[src/rtl/conv_result_drain.sv]
// Drains N result columns from the N+2 image banks column-major and streams pixels to the host.
// Optional macro DRAIN_CLEAR_EN: strobe o_ClearEn on each host handshake so drained words are zeroed.
module conv_result_drain #(
  parameter int N           = 2,
  parameter int BITS_IMAGEN = 11,
  parameter int BITS_DATA   = BITS_IMAGEN,
  parameter int ADDR_BITS   = 10
) (
  input  logic                          i_CLK,
  input  logic                          i_Rst,
  input  logic                          i_Start,
  input  logic [$clog2(N+2)-1:0]        i_BankBase,
  input  logic [ADDR_BITS-1:0]          i_ColLength,
  input  logic [(N+2)*BITS_IMAGEN-1:0]  i_MemData,
  input  logic                          i_Ready,
  output logic [ADDR_BITS-1:0]          o_ReadAddr,
  output logic                          o_ReadEn,
  output logic [$clog2(N+2)-1:0]        o_MemSelect,
  output logic                          o_ClearEn,
  output logic [BITS_DATA-1:0]          o_Data,
  output logic                          o_Valid,
  output logic                          o_Busy,
  output logic                          o_Done
);

  localparam int SEL_W = $clog2(N+2);
  localparam int CNT_W = (N > 1) ? $clog2(N) : 1;

  typedef enum logic [2:0] {
    IDLE,
    ISSUE,
    LATCH,
    SEND,
    DONE
  } state_t;

  state_t                 state_q, state_d;
  logic [ADDR_BITS-1:0]   addr_q;
  logic [ADDR_BITS-1:0]   len_q;
  logic [CNT_W-1:0]       cnt_q;
  logic [SEL_W-1:0]       sel_q;
  logic [BITS_DATA-1:0]   data_q;
  logic [BITS_IMAGEN-1:0] pix;
  logic                   last_addr;
  logic                   last_bank;

  assign last_addr = (addr_q == len_q - ADDR_BITS'(1));
  assign last_bank = (cnt_q == CNT_W'(N-1));

  always_comb begin
    pix = '0;
    for (int unsigned k = 0; k < N+2; k++) begin
      if (sel_q == SEL_W'(k)) pix = i_MemData[k*BITS_IMAGEN +: BITS_IMAGEN];
    end
  end

  always_ff @(posedge i_CLK) begin
    if (!i_Rst) state_q <= IDLE;
    else        state_q <= state_d;
  end

  always_comb begin
    state_d = state_q;
    case (state_q)
      IDLE:    if (i_Start) state_d = (i_ColLength == '0) ? DONE : ISSUE;
      ISSUE:   state_d = LATCH;
      LATCH:   state_d = SEND;
      SEND:    if (i_Ready) state_d = (last_addr && last_bank) ? DONE : ISSUE;
      DONE:    state_d = IDLE;
      default: state_d = IDLE;
    endcase
  end

  // The bank select advances incrementally with wrap, which equals (base + count) mod (N+2).
  always_ff @(posedge i_CLK) begin
    if (!i_Rst) begin
      addr_q <= '0;
      len_q  <= '0;
      cnt_q  <= '0;
      sel_q  <= '0;
      data_q <= '0;
    end else begin
      case (state_q)
        IDLE: begin
          if (i_Start) begin
            len_q  <= i_ColLength;
            addr_q <= '0;
            cnt_q  <= '0;
            sel_q  <= i_BankBase;
          end
        end
        LATCH: data_q <= BITS_DATA'(pix);
        SEND: begin
          if (i_Ready && !(last_addr && last_bank)) begin
            if (last_addr) begin
              addr_q <= '0;
              cnt_q  <= cnt_q + CNT_W'(1);
              sel_q  <= (sel_q == SEL_W'(N+1)) ? '0 : sel_q + SEL_W'(1);
            end else begin
              addr_q <= addr_q + ADDR_BITS'(1);
            end
          end
        end
        default: ;
      endcase
    end
  end

  always_comb begin
    o_ReadEn = (state_q == ISSUE);
    o_Valid  = (state_q == SEND);
    o_Busy   = (state_q != IDLE);
    o_Done   = (state_q == DONE);
`ifdef DRAIN_CLEAR_EN
    o_ClearEn = (state_q == SEND) && i_Ready;
`else
    o_ClearEn = 1'b0;
`endif
  end

  assign o_ReadAddr  = addr_q;
  assign o_MemSelect = sel_q;
  assign o_Data      = data_q;

endmodule

[config.mk]
export PLATFORM = ihp-sg13g2
export DESIGN_NAME = conv_result_drain
export DESIGN_NICKNAME = d
export VERILOG_FILES = /design/src/rtl/conv_result_drain.sv
export SDC_FILE = /design/constraint.sdc
export NUM_CORES = 1
export LEC_CHECK = 0
export BUFFER_PORTS_ARGS = -buffer_cell sg13g2_buf_2
export CAP_MARGIN = 20
export CORE_MARGIN = 20
export CORE_UTILIZATION = 54
export CTS_BUF_LIST = sg13g2_buf_4
export DETAILED_ROUTE_END_ITERATION = 7
export PLACE_DENSITY = 0.83
export SLEW_MARGIN = 20
export SYNTH_ARGS = -nofsm -noshare
export SYNTH_HDL_FRONTEND = slang
export SYNTH_SLANG_ARGS = --single-unit
[constraint.sdc]
create_clock -name i_CLK -period 1.55 [get_ports i_CLK]
set_input_delay 0 -clock i_CLK [delete_from_list [all_inputs] [get_ports i_CLK]]
set_output_delay 0 -clock i_CLK [all_outputs]
set_load 0.05 [all_outputs]
# Yosys cells after proc, flatten, opt, wreduce, memory -nomap -nowiden
# Index checks and enable logic that the tools add are counted.
# classes
addsub	4
eq_ne	12
mux	22
n_reduce_logical	12
# op_table
op	n
two-way mux 11 bit	4
two-way mux 10 bit	3
one-hot mux 10 bit (2 select lines)	1
two-way mux 3 bit	4
one-hot mux 3 bit (4 select lines)	1
adder 10 x 1 -> 10 bit (second input constant)	1
equality test 10 bit	1
zero test 10 bit	1
subtractor 10 x 1 -> 10 bit (second input constant)	1
two-way mux 2 bit	4
equality test 3 x 2 -> 1 bit (second input constant)	2
equality test 2 bit (second input constant)	2
inequality test 2 x 1 -> 1 bit (second input constant)	2
inequality test 2 bit (second input constant)	2
one-hot mux 2 bit (2 select lines)	1
AND reduction 2 bit	2
AND reduction 4 bit	1
equality test 3 x 1 -> 1 bit (second input constant)	1
equality test 3 bit (second input constant)	1
zero test 3 bit	1
two-way mux 1 bit	3
AND reduction 3 bit	1
nonzero test 3 bit	1
adder 2 x 1 -> 2 bit (second input constant)	1
other kinds (7)	8
# word_totals
regBits	37
input_bits	60
out_inout_bits	28
wordCells	56

# Logic depth before layout (Yosys ltp)
# Gate-level depths: netlist of the first run.
# depth
word_depth	7
depth_mapped	8
depth_no_buf	7

# Least setup slack after synthesis of the first run
# No wires, ideal clock.
# synth_path
path_type	register -> register
startpoint	register addr_q[5] (netlist: o_ReadAddr[5])
endpoint	register state_q[2]
setup_time_ps	122
t_arrival_ps	1376
required_time_ps	1428
slack_ps	52
stages_incl_launch_ff	8
path_buffers	0
period_less_slack_ps	1498
cell_sequence	dfrbpq_1 xnor2_1 and3_1 o21ai_1 a221oi_1 nand3_1 or2_2 a21oi_2
# synth_via
elab_chain_len	5
# synth_rtl
item	line_no	text
start, declared	38	logic [ADDR_BITS-1:0] addr_q;
start signal, assigned	100	addr_q <= addr_q + ADDR_BITS'(1);
equality test 10 bit	47	assign last_addr = (addr_q == len_q - ADDR_BITS'(1));
logical AND 1 bit	68	SEND: if (i_Ready) state_d = (last_addr && last_bank) ? DONE : ISSUE;
two-way mux 3 bit (2 in series)	68	
one-hot mux 3 bit (4 select lines)	64	case (state_q)
end signal, assigned	59	else state_q <= state_d;
end, declared	37	state_t state_q, state_d;
# No other way between the ends. The select of a mux whose other input is x is not followed.
# A chain may end at the register's enable or synchronous reset.

# Final worst setup path of the first run
# layout_path
startpoint	register len_q[0]
endpoint	register addr_q[4] (netlist: o_ReadAddr[4])
# layout_via
elab_chain_len	7
elab_cells_between_ends	10
cone_classes	1 x add/sub; 2 x eq/ne; 3 x mux; 4 x reduce/logical
# layout_rtl
item	line_no	text
start, declared	39	logic [ADDR_BITS-1:0] len_q;
start signal, assigned	86	len_q <= i_ColLength;
subtractor 10 x 1 -> 10 bit (*)	47	
equality test 10 bit (*)	47	
logical AND 1 bit	94	if (i_Ready && !(last_addr && last_bank)) begin
zero test 1 bit	94	
logical AND 1 bit	94	
inequality test 2 x 1 -> 1 bit (no line)	-	
AND reduction 3 bit (no line)	-	
# Mark *: on every way between the ends. The rest lies on a longest branch, timed or not. The select of a mux whose other input is x is not followed.

==> results of run 1 <==
[routing by layer]
layer / up-vias / global-route usage, %
Metal1: 1355 / -
Metal2: 1169 / 24.5
Metal3: 73 / 11.7
Metal4: 0 / 0
Metal5: - / 0
[sequential cells by signal, summed over array words and instances, names as in the netlist]
signal and cells:
len_q 10, o_ReadAddr 10, o_MemSelect 2, state_q 3
cnt_q 1, o_Data 11
[metrics by stage]
step           setup WS [ns]  power [uW]  setup TNS, ns
4_1_cts               0.0136        2250              0
6_report              0.0474        2250              0
5_1_grt              -0.0797        2340         -0.281
3_5_place_dp          0.0157        1800              0
2_1_floorplan         0.0518        1660              0
3_3_place_gp          0.0668        1790              0
[cell usage after synthesis, types with 2 or more instances]
cell type,number
a22oi_1,2
or4_1,3
a221oi_1,3
mux4_1,11
nor2_1,16
buf_1,13
and4_1,4
xor2_1,3
nand2_1,31
dfrbpq_1,37
nor2b_1,2
and3_1,6
a21oi_2,3
nand3b_1,2
a21oi_1,30
o21ai_1,25
nand2b_1,19
xnor2_1,3
mux2_1,2
or2_1,3
nand3_1,18
nand4_1,2
inv_1,17
nor3_1,15
and2_1,7
nor4_1,5
[repair_timing]
action | 4_1_cts | 5_1_grt
hold buffers | 10 | 0
hold endpoints to repair | 10 | 0
resized for setup | 1 | 7
endpoints found under the setup margin | 1 | 15
pin swaps | 0 | 7
setup buffers | 0 | 6
[layout make-up]
type / count / area share, %
Sequential cell: 37 / 30.6
Multi-Input combinational cell: 219 / 40.5
Tie cell: 38 / 4.64
Clock inverter: 3 / 0.275
Clock buffer: 9 / 2.20
Timing Repair Buffer: 129 / 20.2
Inverter: 17 / 1.56
[kinds of logic (layout without fill, tap and decap cells)]
| logic type | count (synthesis) | after routing |
|---|---|---|
| simple gates | 136 | 136 |
| compound gates | 64 | 64 |
| flops | 37 | 37 |
| buf+inv | 32 | 158 |
| mux | 13 | 13 |
| xor+xnor | 6 | 6 |
| other cells | 2 | 38 |
[power by group through the flow]
stage               clock [uW]  sequential, uW  combinational (uW)
floorplan                    0            1420                 247
global placement             0            1390                 402
detailed placement           0            1390                 411
CTS                        451            1370                 428
global route               483            1380                 474
finish                     439            1380                 440
[how the worst min path moves through the flow]
stage                   startpoint    endpoint  slack [ns]  depth (start not counted)
floorplan           i_ColLength[0]    len_q[0]        0.11                          2
global placement    i_ColLength[5]    len_q[5]        0.18                          3
detailed placement  i_ColLength[5]    len_q[5]        0.19                          3
CTS                        i_Ready  state_q[1]        0.04                          3
global route               i_Ready  state_q[1]        0.04                          3
finish                     i_Ready  state_q[1]        0.04                          3
[worst max-delay path, cell delays in order, from the launching register on]
cell	delay [ns]
dfrbpq_2	0.20
or4_1	0.26
nor3_2	0.12
o21ai_1	0.09
a221oi_1	0.15
buf_2	0.13
and2_1	0.10
a22oi_1	0.09
buf_4	0.12
o21ai_1	0.12
==> impl_metrics.yaml, run 1 <==
outcome:
  status: "complete, no violations"
layout:
  drive_gt1_share_pct: 25.0
  nets: 511
  nFillCells: 359
  final_common_cell: "buf_2"
  finalNonFillerCells: 452
  final_cell_area_mm2: 0.00595
  multi_input_comb_area_mm2: 0.00241
  final_cell_mix: "92 x buf_2, 37 x tiehi, 33 x dfrbpq_1, 31 x nand2_1, 29 x a21oi_1"
  final_core_util_pct: 75.8
  register_area_mm2: 0.00182
  antenna_cells: 0
  syn2layout_area_growth_pct: 33.9
drt:
  wl_per_cell_um: 23.8
  drtPass1Iterations: 4
  via_per_inst: 5.75
  drc_errors: 0
  route.vias.total: 2597
  wl_metal4_um: 406
  ant_nets: 0
  highest_layer: "Metal4"
  wl_metal3_um: 4110
  wl_metal2_um: 6260
  routed_wl_um: 10800
  drt_iter0_drc: 199
clocking:
  insertion_delay_ns: 0.21
  cts_buffers: 9
  clock-root-buffer: "buf_4"
  cts.path.max_buffers: 2
  cts_max_level: 3
  clkTransAtPathRegs_ns: 0.04
  cts.sinks: 37
  cts_tree: "built"
die:
  die_area_mm2: 0.0171
  ios: 88
  die_y_um: 131
  die_w_um: 131
  n_tap_cell: 0
  core_mm2: 0.00785
  rows: 23
  initial_utilization_pct: 56.6
sta:
  maxSlewViolCount: 0
  rsz0062_at_grt: "true"
  layout_min_cycle_time_ns: 1.50
  clock_skew_ns: 0.00458
  worst_slew_pin_slew_ns: 0.497
  setup_violations: 0
  finalHoldViolCount: 0
  whs_ns: 0.0427
  slew_headroom_pct: 80.2
  drv_fanout: 0
  post-route-period-util_pct: 96.9
  clock.fmax_ghz: 0.666
synthesis:
  ys_seq_elements: 37
  netlist_area_mm2: 0.00444
  synth_cell_types: 34
  synthMuxAreaShare_pct: 10.2
  synthTopCellsByArea: "dfrbpq_1 41%, mux4_1 9.4%, a21oi_1 6.1%, o21ai_1 5.1%, nand2_1 5.1%"
  synth_xor_area_share_pct: 1.96
  yosysWarnings: 1
  synth_top_area_share_pct: 40.8
  synth-simple-area-share_pct: 28.0
  synth_area_per_cell_um2: 15.3
  synth-compound-area-share_pct: 14.0
  synth_comb_area_leader: "simple AND/OR/NAND/NOR gates"
  synth_ff_type: "dfrbpq_1"
  seq_area_frac_synth_pct: 40.8
  synthCells: 290
  yosysTopAreaCell: "dfrbpq_1"
run:
  maxCapViolCount: 0
pwr:
  power_leakage_uw: 0.152
  max-vdd-ir-drop_v: 0.00774
  pwr-share-clk_pct: 19.5
  sw_frac_of_total_pct: 21.3
  combinationalPowerShare_pct: 19.5
  intPower_uw: 1770
  powerDensity_mw_per_mm2: 379
  seqPwrFrac_pct: 61.0
  p_sw_uw: 480
global_route:
  grtUsageTotal_pct: 8.62
  grt_first_pass_wirelength_um: 16800
  overflow: 0
  grt_max_degree: 9
  grt_antenna_before_repair: 0
  grt_pass1_vias: 2517
critical_path:
  arrival_ns: 1.58
  worstPathRequired_ns: 1.63
  worstSetupPathType: "flip-flop to flip-flop"
  r2r_end: "o_ReadAddr[4]"
  rrSetupSlack_ns: 0.05
  worstSetupStartpointType: "flip-flop"
  end_kind: "flip-flop"
  cp-endpoint: "o_ReadAddr[4]"
  crit_path_start: "len_q[0]"
  r2r_cells: 9
  cp_max_fo: 6
  r2r_start: "len_q[0]"
place:
  numPortBuffers: 86
  dpl-instance-area_mm2: 0.00558
  dp_hpwl_um: 8570
  gp_congestion: 0.586
  dp_cells: 425
min_path:
  hp-class: "input port to flip-flop"
Note: power is estimated with default switching activity, not from simulation.
==> run 2: changes to the inputs <==
--- a/config.mk
+++ b/config.mk
@@ -7,11 +7,13 @@
 export LEC_CHECK = 0
 export BUFFER_PORTS_ARGS = -buffer_cell sg13g2_buf_2
 export CAP_MARGIN = 20
+export CELL_PAD_IN_SITES_DETAIL_PLACEMENT = 1
+export CELL_PAD_IN_SITES_GLOBAL_PLACEMENT = 1
 export CORE_MARGIN = 20
-export CORE_UTILIZATION = 54
+export CORE_UTILIZATION = 41
 export CTS_BUF_LIST = sg13g2_buf_4
 export DETAILED_ROUTE_END_ITERATION = 7
-export PLACE_DENSITY = 0.83
+export PLACE_DENSITY = 0.82
 export SLEW_MARGIN = 20
 export SYNTH_ARGS = -nofsm -noshare
 export SYNTH_HDL_FRONTEND = slang
==> run 2 against run 1 <==
Register-to-register slack about the same. Combinational power up 3%. Routed wire length is 14% higher. Die area up 22%. Final area up 1.1%. Clock-buffer cell count is the same. Global-route usage shrank 0.67 points. Sequential power barely moved. Total power increased by 1.0%. Cell count increased by 1.5%. Sequential cell count is the same. Clock skew is 0.0037 ns higher. Largest power group unchanged.
==> impl_metrics.yaml, run 2 (same netlist as run 1, synthesis figures left out) <==
place:
  dp_hpwl_um: 9740
  dp_cells: 429
  dpl-instance-area_mm2: 0.00561
  gp_congestion: 0.609
  numPortBuffers: 86
die:
  die_area_mm2: 0.0208
  n_tap_cell: 0
  die_w_um: 144
  initial_utilization_pct: 43.6
  core_mm2: 0.0102
  ios: 88
  rows: 26
  die_y_um: 144
drt:
  wl_per_cell_um: 26.7
  routed_wl_um: 12300
  drc_errors: 0
  route.vias.total: 2654
  drt_iter0_drc: 149
  drtPass1Iterations: 4
  via_per_inst: 5.78
  ant_nets: 0
layout:
  register_area_mm2: 0.00182
  nets: 518
  final_cell_mix: "91 x buf_2, 37 x tiehi, 34 x dfrbpq_1, 32 x buf_1, 31 x nand2_1"
  antenna_cells: 0
  final_cell_area_mm2: 0.00601
  finalNonFillerCells: 459
  drive_gt1_share_pct: 24.6
  multi_input_comb_area_mm2: 0.00241
  largest_register_ffs: 11
  nFillCells: 745
  final_common_cell: "buf_2"
  syn2layout_area_growth_pct: 35.3
sta:
  post-route-period-util_pct: 97.9
  worst_slew_pin_slew_ns: 0.360
  layout_min_cycle_time_ns: 1.52
  clock_skew_ns: 0.00824
  maxSlewViolCount: 0
  finalHoldViolCount: 0
  setup_violations: 0
  slew_headroom_pct: 85.7
  drv_fanout: 0
  rsz0062_at_grt: "true"
  clock.fmax_ghz: 0.659
critical_path:
  end_kind: "flip-flop"
  crit_cells: 9
  r2r_end: "o_ReadAddr[8]"
  critPathMaxStageDelay_ns: 0.27
  slowest_stage: "or4_1"
  crit_path_start: "len_q[0]"
  cp-endpoint: "o_ReadAddr[8]"
  timing.critical_path.buf_inv: 2
  rrSetupSlack_ns: 0.03
  worstPathRequired_ns: 1.66
  r2r_cells: 9
  cp_max_fo: 4
  cpMostUsedCell: "buf_2"
  crit_family: "simple AND/OR/NAND/NOR gates"
  worstSetupStartpointType: "flip-flop"
  r2r_start: "len_q[0]"
  path_cells: "or4_1 > xor2_1 > nand3_1 > a221oi_1 > buf_2 > and2_2 > a22oi_1 > buf_2 > o21ai_1"
  arrival_ns: 1.62
  worstSetupPathType: "flip-flop to flip-flop"
outcome:
  status: "complete, no violations"
min_path:
  hp-class: "input port to flip-flop"
  hold_path_depth: 3
global_route:
  grt_antenna_before_repair: 0
  grt_first_pass_wirelength_um: 18500
  grt_pass1_vias: 2675
  overflow: 0
  grtUsageTotal_pct: 7.95
  grt_max_degree: 9
clocking:
  cts_max_level: 3
  clkTransAtPathRegs_ns: 0.05
  cts_buffers: 9
  insertion_delay_ns: 0.24
  cts.sinks: 37
  clock-root-buffer: "buf_4"
  cts_tree: "built"
  cts.path.max_buffers: 2
pwr:
  power_leakage_uw: 0.241
  max-vdd-ir-drop_v: 0.00260
  powerDensity_mw_per_mm2: 379
  p_total_uw: 2280
run:
  maxCapViolCount: 0
run 2: timing repair:
action | CTS | global route
setup endpoints to repair | 10 | 13
endpoints found under the hold margin | 13 | 0
pin swaps | 1 | 5
cloned | 0 | 0
hold buffers | 11 | 0
setup buffers | 1 | 6
gates resized for setup | 3 | 6
run 2: layout make-up:
type | count | area share [%]
Clock buffer | 9 | 2.17
Clock inverter | 3 | 0.272
Inverter | 17 | 1.54
Multi-Input combinational cell | 219 | 40.1
Sequential cell | 37 | 30.2
Tie cell | 38 | 4.59
Timing Repair Buffer | 136 | 21.1
run 2: worst min path at each step:
stage	startpoint	end	slack [ns]
after floorplan	i_ColLength[0]	len_q[0]	0.11
after global placement	i_Rst	state_q[2]	0.17
final	i_Ready	state_q[1]	0.03
after global routing	i_Ready	state_q[1]	0.02
after CTS	i_Ready	state_q[1]	0.02
after detailed placement	i_Rst	state_q[2]	0.18
run 2: power breakdown:
part	total, uW	switching, uW	internal (uW)
sequential	1370	25.8	1350
clock	452	234	218
combinational	453	242	211
run 2: worst reg2reg max path: cells and delay by family (launching register included):
kind                      cells  stage delay (ns)
DFF                           1             0.20
and+or+nand+nor               3             0.48
xor gates and xnor gates      1             0.11
AOI/OAI and AO/OA             3             0.33
buffers and inverters         2             0.26
run 2: through the flow:
| step | utilization, % | setup slack [ns] | TNS, ns | hold slack [ns] |
|---|---|---|---|---|
| 3_3_place_gp | 55.1 | 0.0585 | 0 | 0.172 |
| 6_report | 59.0 | 0.0332 | 0 | 0.0311 |
| 3_5_place_dp | 55.1 | -0.0243 | -0.0483 | 0.178 |
| 4_1_cts | 58.4 | 0.00678 | 0 | 0.0188 |
| 5_1_grt | 59.0 | -0.0759 | -0.523 | 0.0237 |
| 2_1_floorplan | - | 0.0518 | 0 | 0.109 |
run 2: per-layer routing:
layer   global-route usage [%]  routed length [um]
Metal5                       0                   0
Metal4                       0                 346
Metal3                    10.7                4690
Metal2                    22.6                7230
==> run 3: changes to the inputs <==
--- a/config.mk
+++ b/config.mk
@@ -9,7 +9,7 @@
 export CAP_MARGIN = 20
 export CELL_PAD_IN_SITES_DETAIL_PLACEMENT = 1
 export CELL_PAD_IN_SITES_GLOBAL_PLACEMENT = 1
-export CORE_MARGIN = 20
+export CORE_MARGIN = 25
 export CORE_UTILIZATION = 41
 export CTS_BUF_LIST = sg13g2_buf_4
 export DETAILED_ROUTE_END_ITERATION = 7
==> constraint.sdc (replaced) <==
create_clock -name i_CLK -period 1.55 [get_ports i_CLK]
set_input_delay 0.31 -clock i_CLK [delete_from_list [all_inputs] [get_ports i_CLK]]
set_output_delay 0.31 -clock i_CLK [all_outputs]
set_load 0.05 [all_outputs]
==> run 3 against run 2 <==
Clock skew increased by 0.00066 ns. Sequential power about the same. Non-clock buffer count decreased by 12. Routed wire length decreased by 1.5%.
==> impl_metrics.yaml, run 3 (same netlist as run 1, synthesis figures left out) <==
pwr:
  max-vdd-ir-drop_v: 0.00452
  p_total_uw: 2260
  combinationalPowerShare_pct: 19.1
  sw_frac_of_total_pct: 22.1
  seqPwrFrac_pct: 60.8
  pwr-share-clk_pct: 20.1
  p_sw_uw: 499
  power_leakage_uw: 0.272
  intPower_uw: 1760
  powerDensity_mw_per_mm2: 385
sta:
  maxSlewViolCount: 0
  rsz0062_at_grt: "true"
  finalHoldViolCount: 0
  drv_fanout: 0
  clock_skew_ns: 0.00890
  slew_headroom_pct: 88.6
  clock.fmax_ghz: 0.658
  worst_slew_pin_slew_ns: 0.286
  whs_ns: 0.259
  layout_min_cycle_time_ns: 1.52
  post-route-period-util_pct: 98.0
  setup_violations: 0
die:
  ios: 88
  die_w_um: 154
  rows: 27
  n_tap_cell: 0
  die_area_mm2: 0.0237
  die_y_um: 154
  initial_utilization_pct: 42.2
  core_mm2: 0.0105
critical_path:
  rrSetupSlack_ns: 0.03
  arrival_ns: 1.62
  worstSetupPathType: "flip-flop to flip-flop"
  end_kind: "flip-flop"
  critPathMaxStageDelay_ns: 0.25
  cpMostUsedCell: "o21ai_1"
  worstSetupStartpointType: "flip-flop"
  worstPathRequired_ns: 1.65
  slowest_stage: "or4_1"
  cp_max_fo: 7
  path_cells: "or4_1 > buf_1 > and3_1 > o21ai_1 > a221oi_1 > buf_2 > and2_1 > a22oi_1 > buf_4 > o21ai_1"
drt:
  via_per_inst: 5.63
  wl_metal2_um: 7070
  route.vias.total: 2515
  drt_iter0_drc: 109
  routed_wl_um: 12100
  wl_metal4_um: 142
  wl_per_cell_um: 27.0
  ant_nets: 0
  wl_metal3_um: 4860
  drtPass1Iterations: 4
  drc_errors: 0
layout:
  final_common_cell: "buf_2"
  antenna_cells: 0
  nets: 506
  syn2layout_area_growth_pct: 32.3
  final_cell_mix: "88 x buf_2, 37 x tiehi, 32 x dfrbpq_1, 31 x nand2_1, 31 x buf_1"
  drive_gt1_share_pct: 26.0
  largest_register_ffs: 11
min_path:
  hp-class: "input port to flip-flop"
clocking:
  clock-root-buffer: "buf_4"
  cts.path.max_buffers: 2
  cts_max_level: 3
  insertion_delay_ns: 0.23
  cts_tree: "built"
  cts_buffers: 9
  cts_hold_buf: 0
  clkTransAtPathRegs_ns: 0.05
  cts.sinks: 37
global_route:
  grt_pass1_vias: 2700
  grtUsageTotal_pct: 6.88
  grt_max_degree: 9
  grt_antenna_before_repair: 0
  overflow: 0
  grt_first_pass_wirelength_um: 18300
place:
  dp_hpwl_um: 10000
  gp_congestion: 0.553
  numPortBuffers: 86
run:
  maxCapViolCount: 0
outcome:
  status: "complete, no violations"
[run 3: cell count changes in the layout (fill, tap and decap cells not counted), moves of 2 or more]
cell,delta
buf_8,+2
dlygate4sd3_1,-11
buf_2,-3
dfrbpq_2,+2
dfrbpq_1,-2
[run 3: path summary, 6_finish.rpt]
check / start / to / cells past startpoint
setup / recovery: len_q[3] / o_ReadAddr[1] / 10
hold / removal: i_ColLength[2] / len_q[2] / 3
setup reg to reg: len_q[3] / o_ReadAddr[1] / 10
hold reg to reg: o_Data[8] / o_Data[8] / 2
[run 3: what timing repair did]
action                                 in CTS  in global routing
resized for setup                           3                 11
pin swaps                                   1                  9
endpoints found under the hold margin       0                  0
setup endpoints to repair                   5                 15
setup buffers                               1                  4
cloned                                      0                  0
[run 3: layer usage]
layer	up-vias	global-route usage [%]	part of all wire [%]
Metal5	-	0	0.066
Metal4	2	0	1.2
Metal3	24	10.0	40
Metal2	1142	18.5	59
Metal1	1347	-	-
[run 3: final cells by class]
type,count,area (um2)
inverter,17,92.5
clock buffer,9,131
fill,775,4650
multi-input combinational,219,2430
tie,38,276
sequential,37,1820
clock inverter,3,16.3
timing repair buffer,124,1110
[run 3: critical path, delay by kind of cell (launching register included)]
family	cells	cell delay (ns)
and+or+nand+nor	3	0.41
AOI/OAI and AO/OA	4	0.40
buffers and inverters	3	0.38
DFF	1	0.21
[run 3: metrics by stage]
| step | util, % | area, um2 | std cells | TNS, ns | worst slack, ns |
|---|---|---|---|---|---|
| floorplan | - | 4700 | 326 | 0 | 0.0518 |
| CTS | 55.0 | 5790 | 443 | 0 | 0.0134 |
| global route | 55.8 | 5880 | 447 | -0.766 | -0.0953 |
| detailed placement | 53.4 | 5620 | 430 | -0.00812 | -0.00812 |
| finish | 55.8 | 5880 | 447 | 0 | 0.0310 |
| global placement | 53.4 | 5620 | 430 | 0 | 0.0513 |
[run 3: power groups by stage]
stage	registers, uW	logic [uW]	clock network, uW
CTS	1370	424	468
detailed placement	1390	419	0
global route	1380	469	519
global placement	1390	408	0
finish	1380	432	456
floorplan	1420	247	0
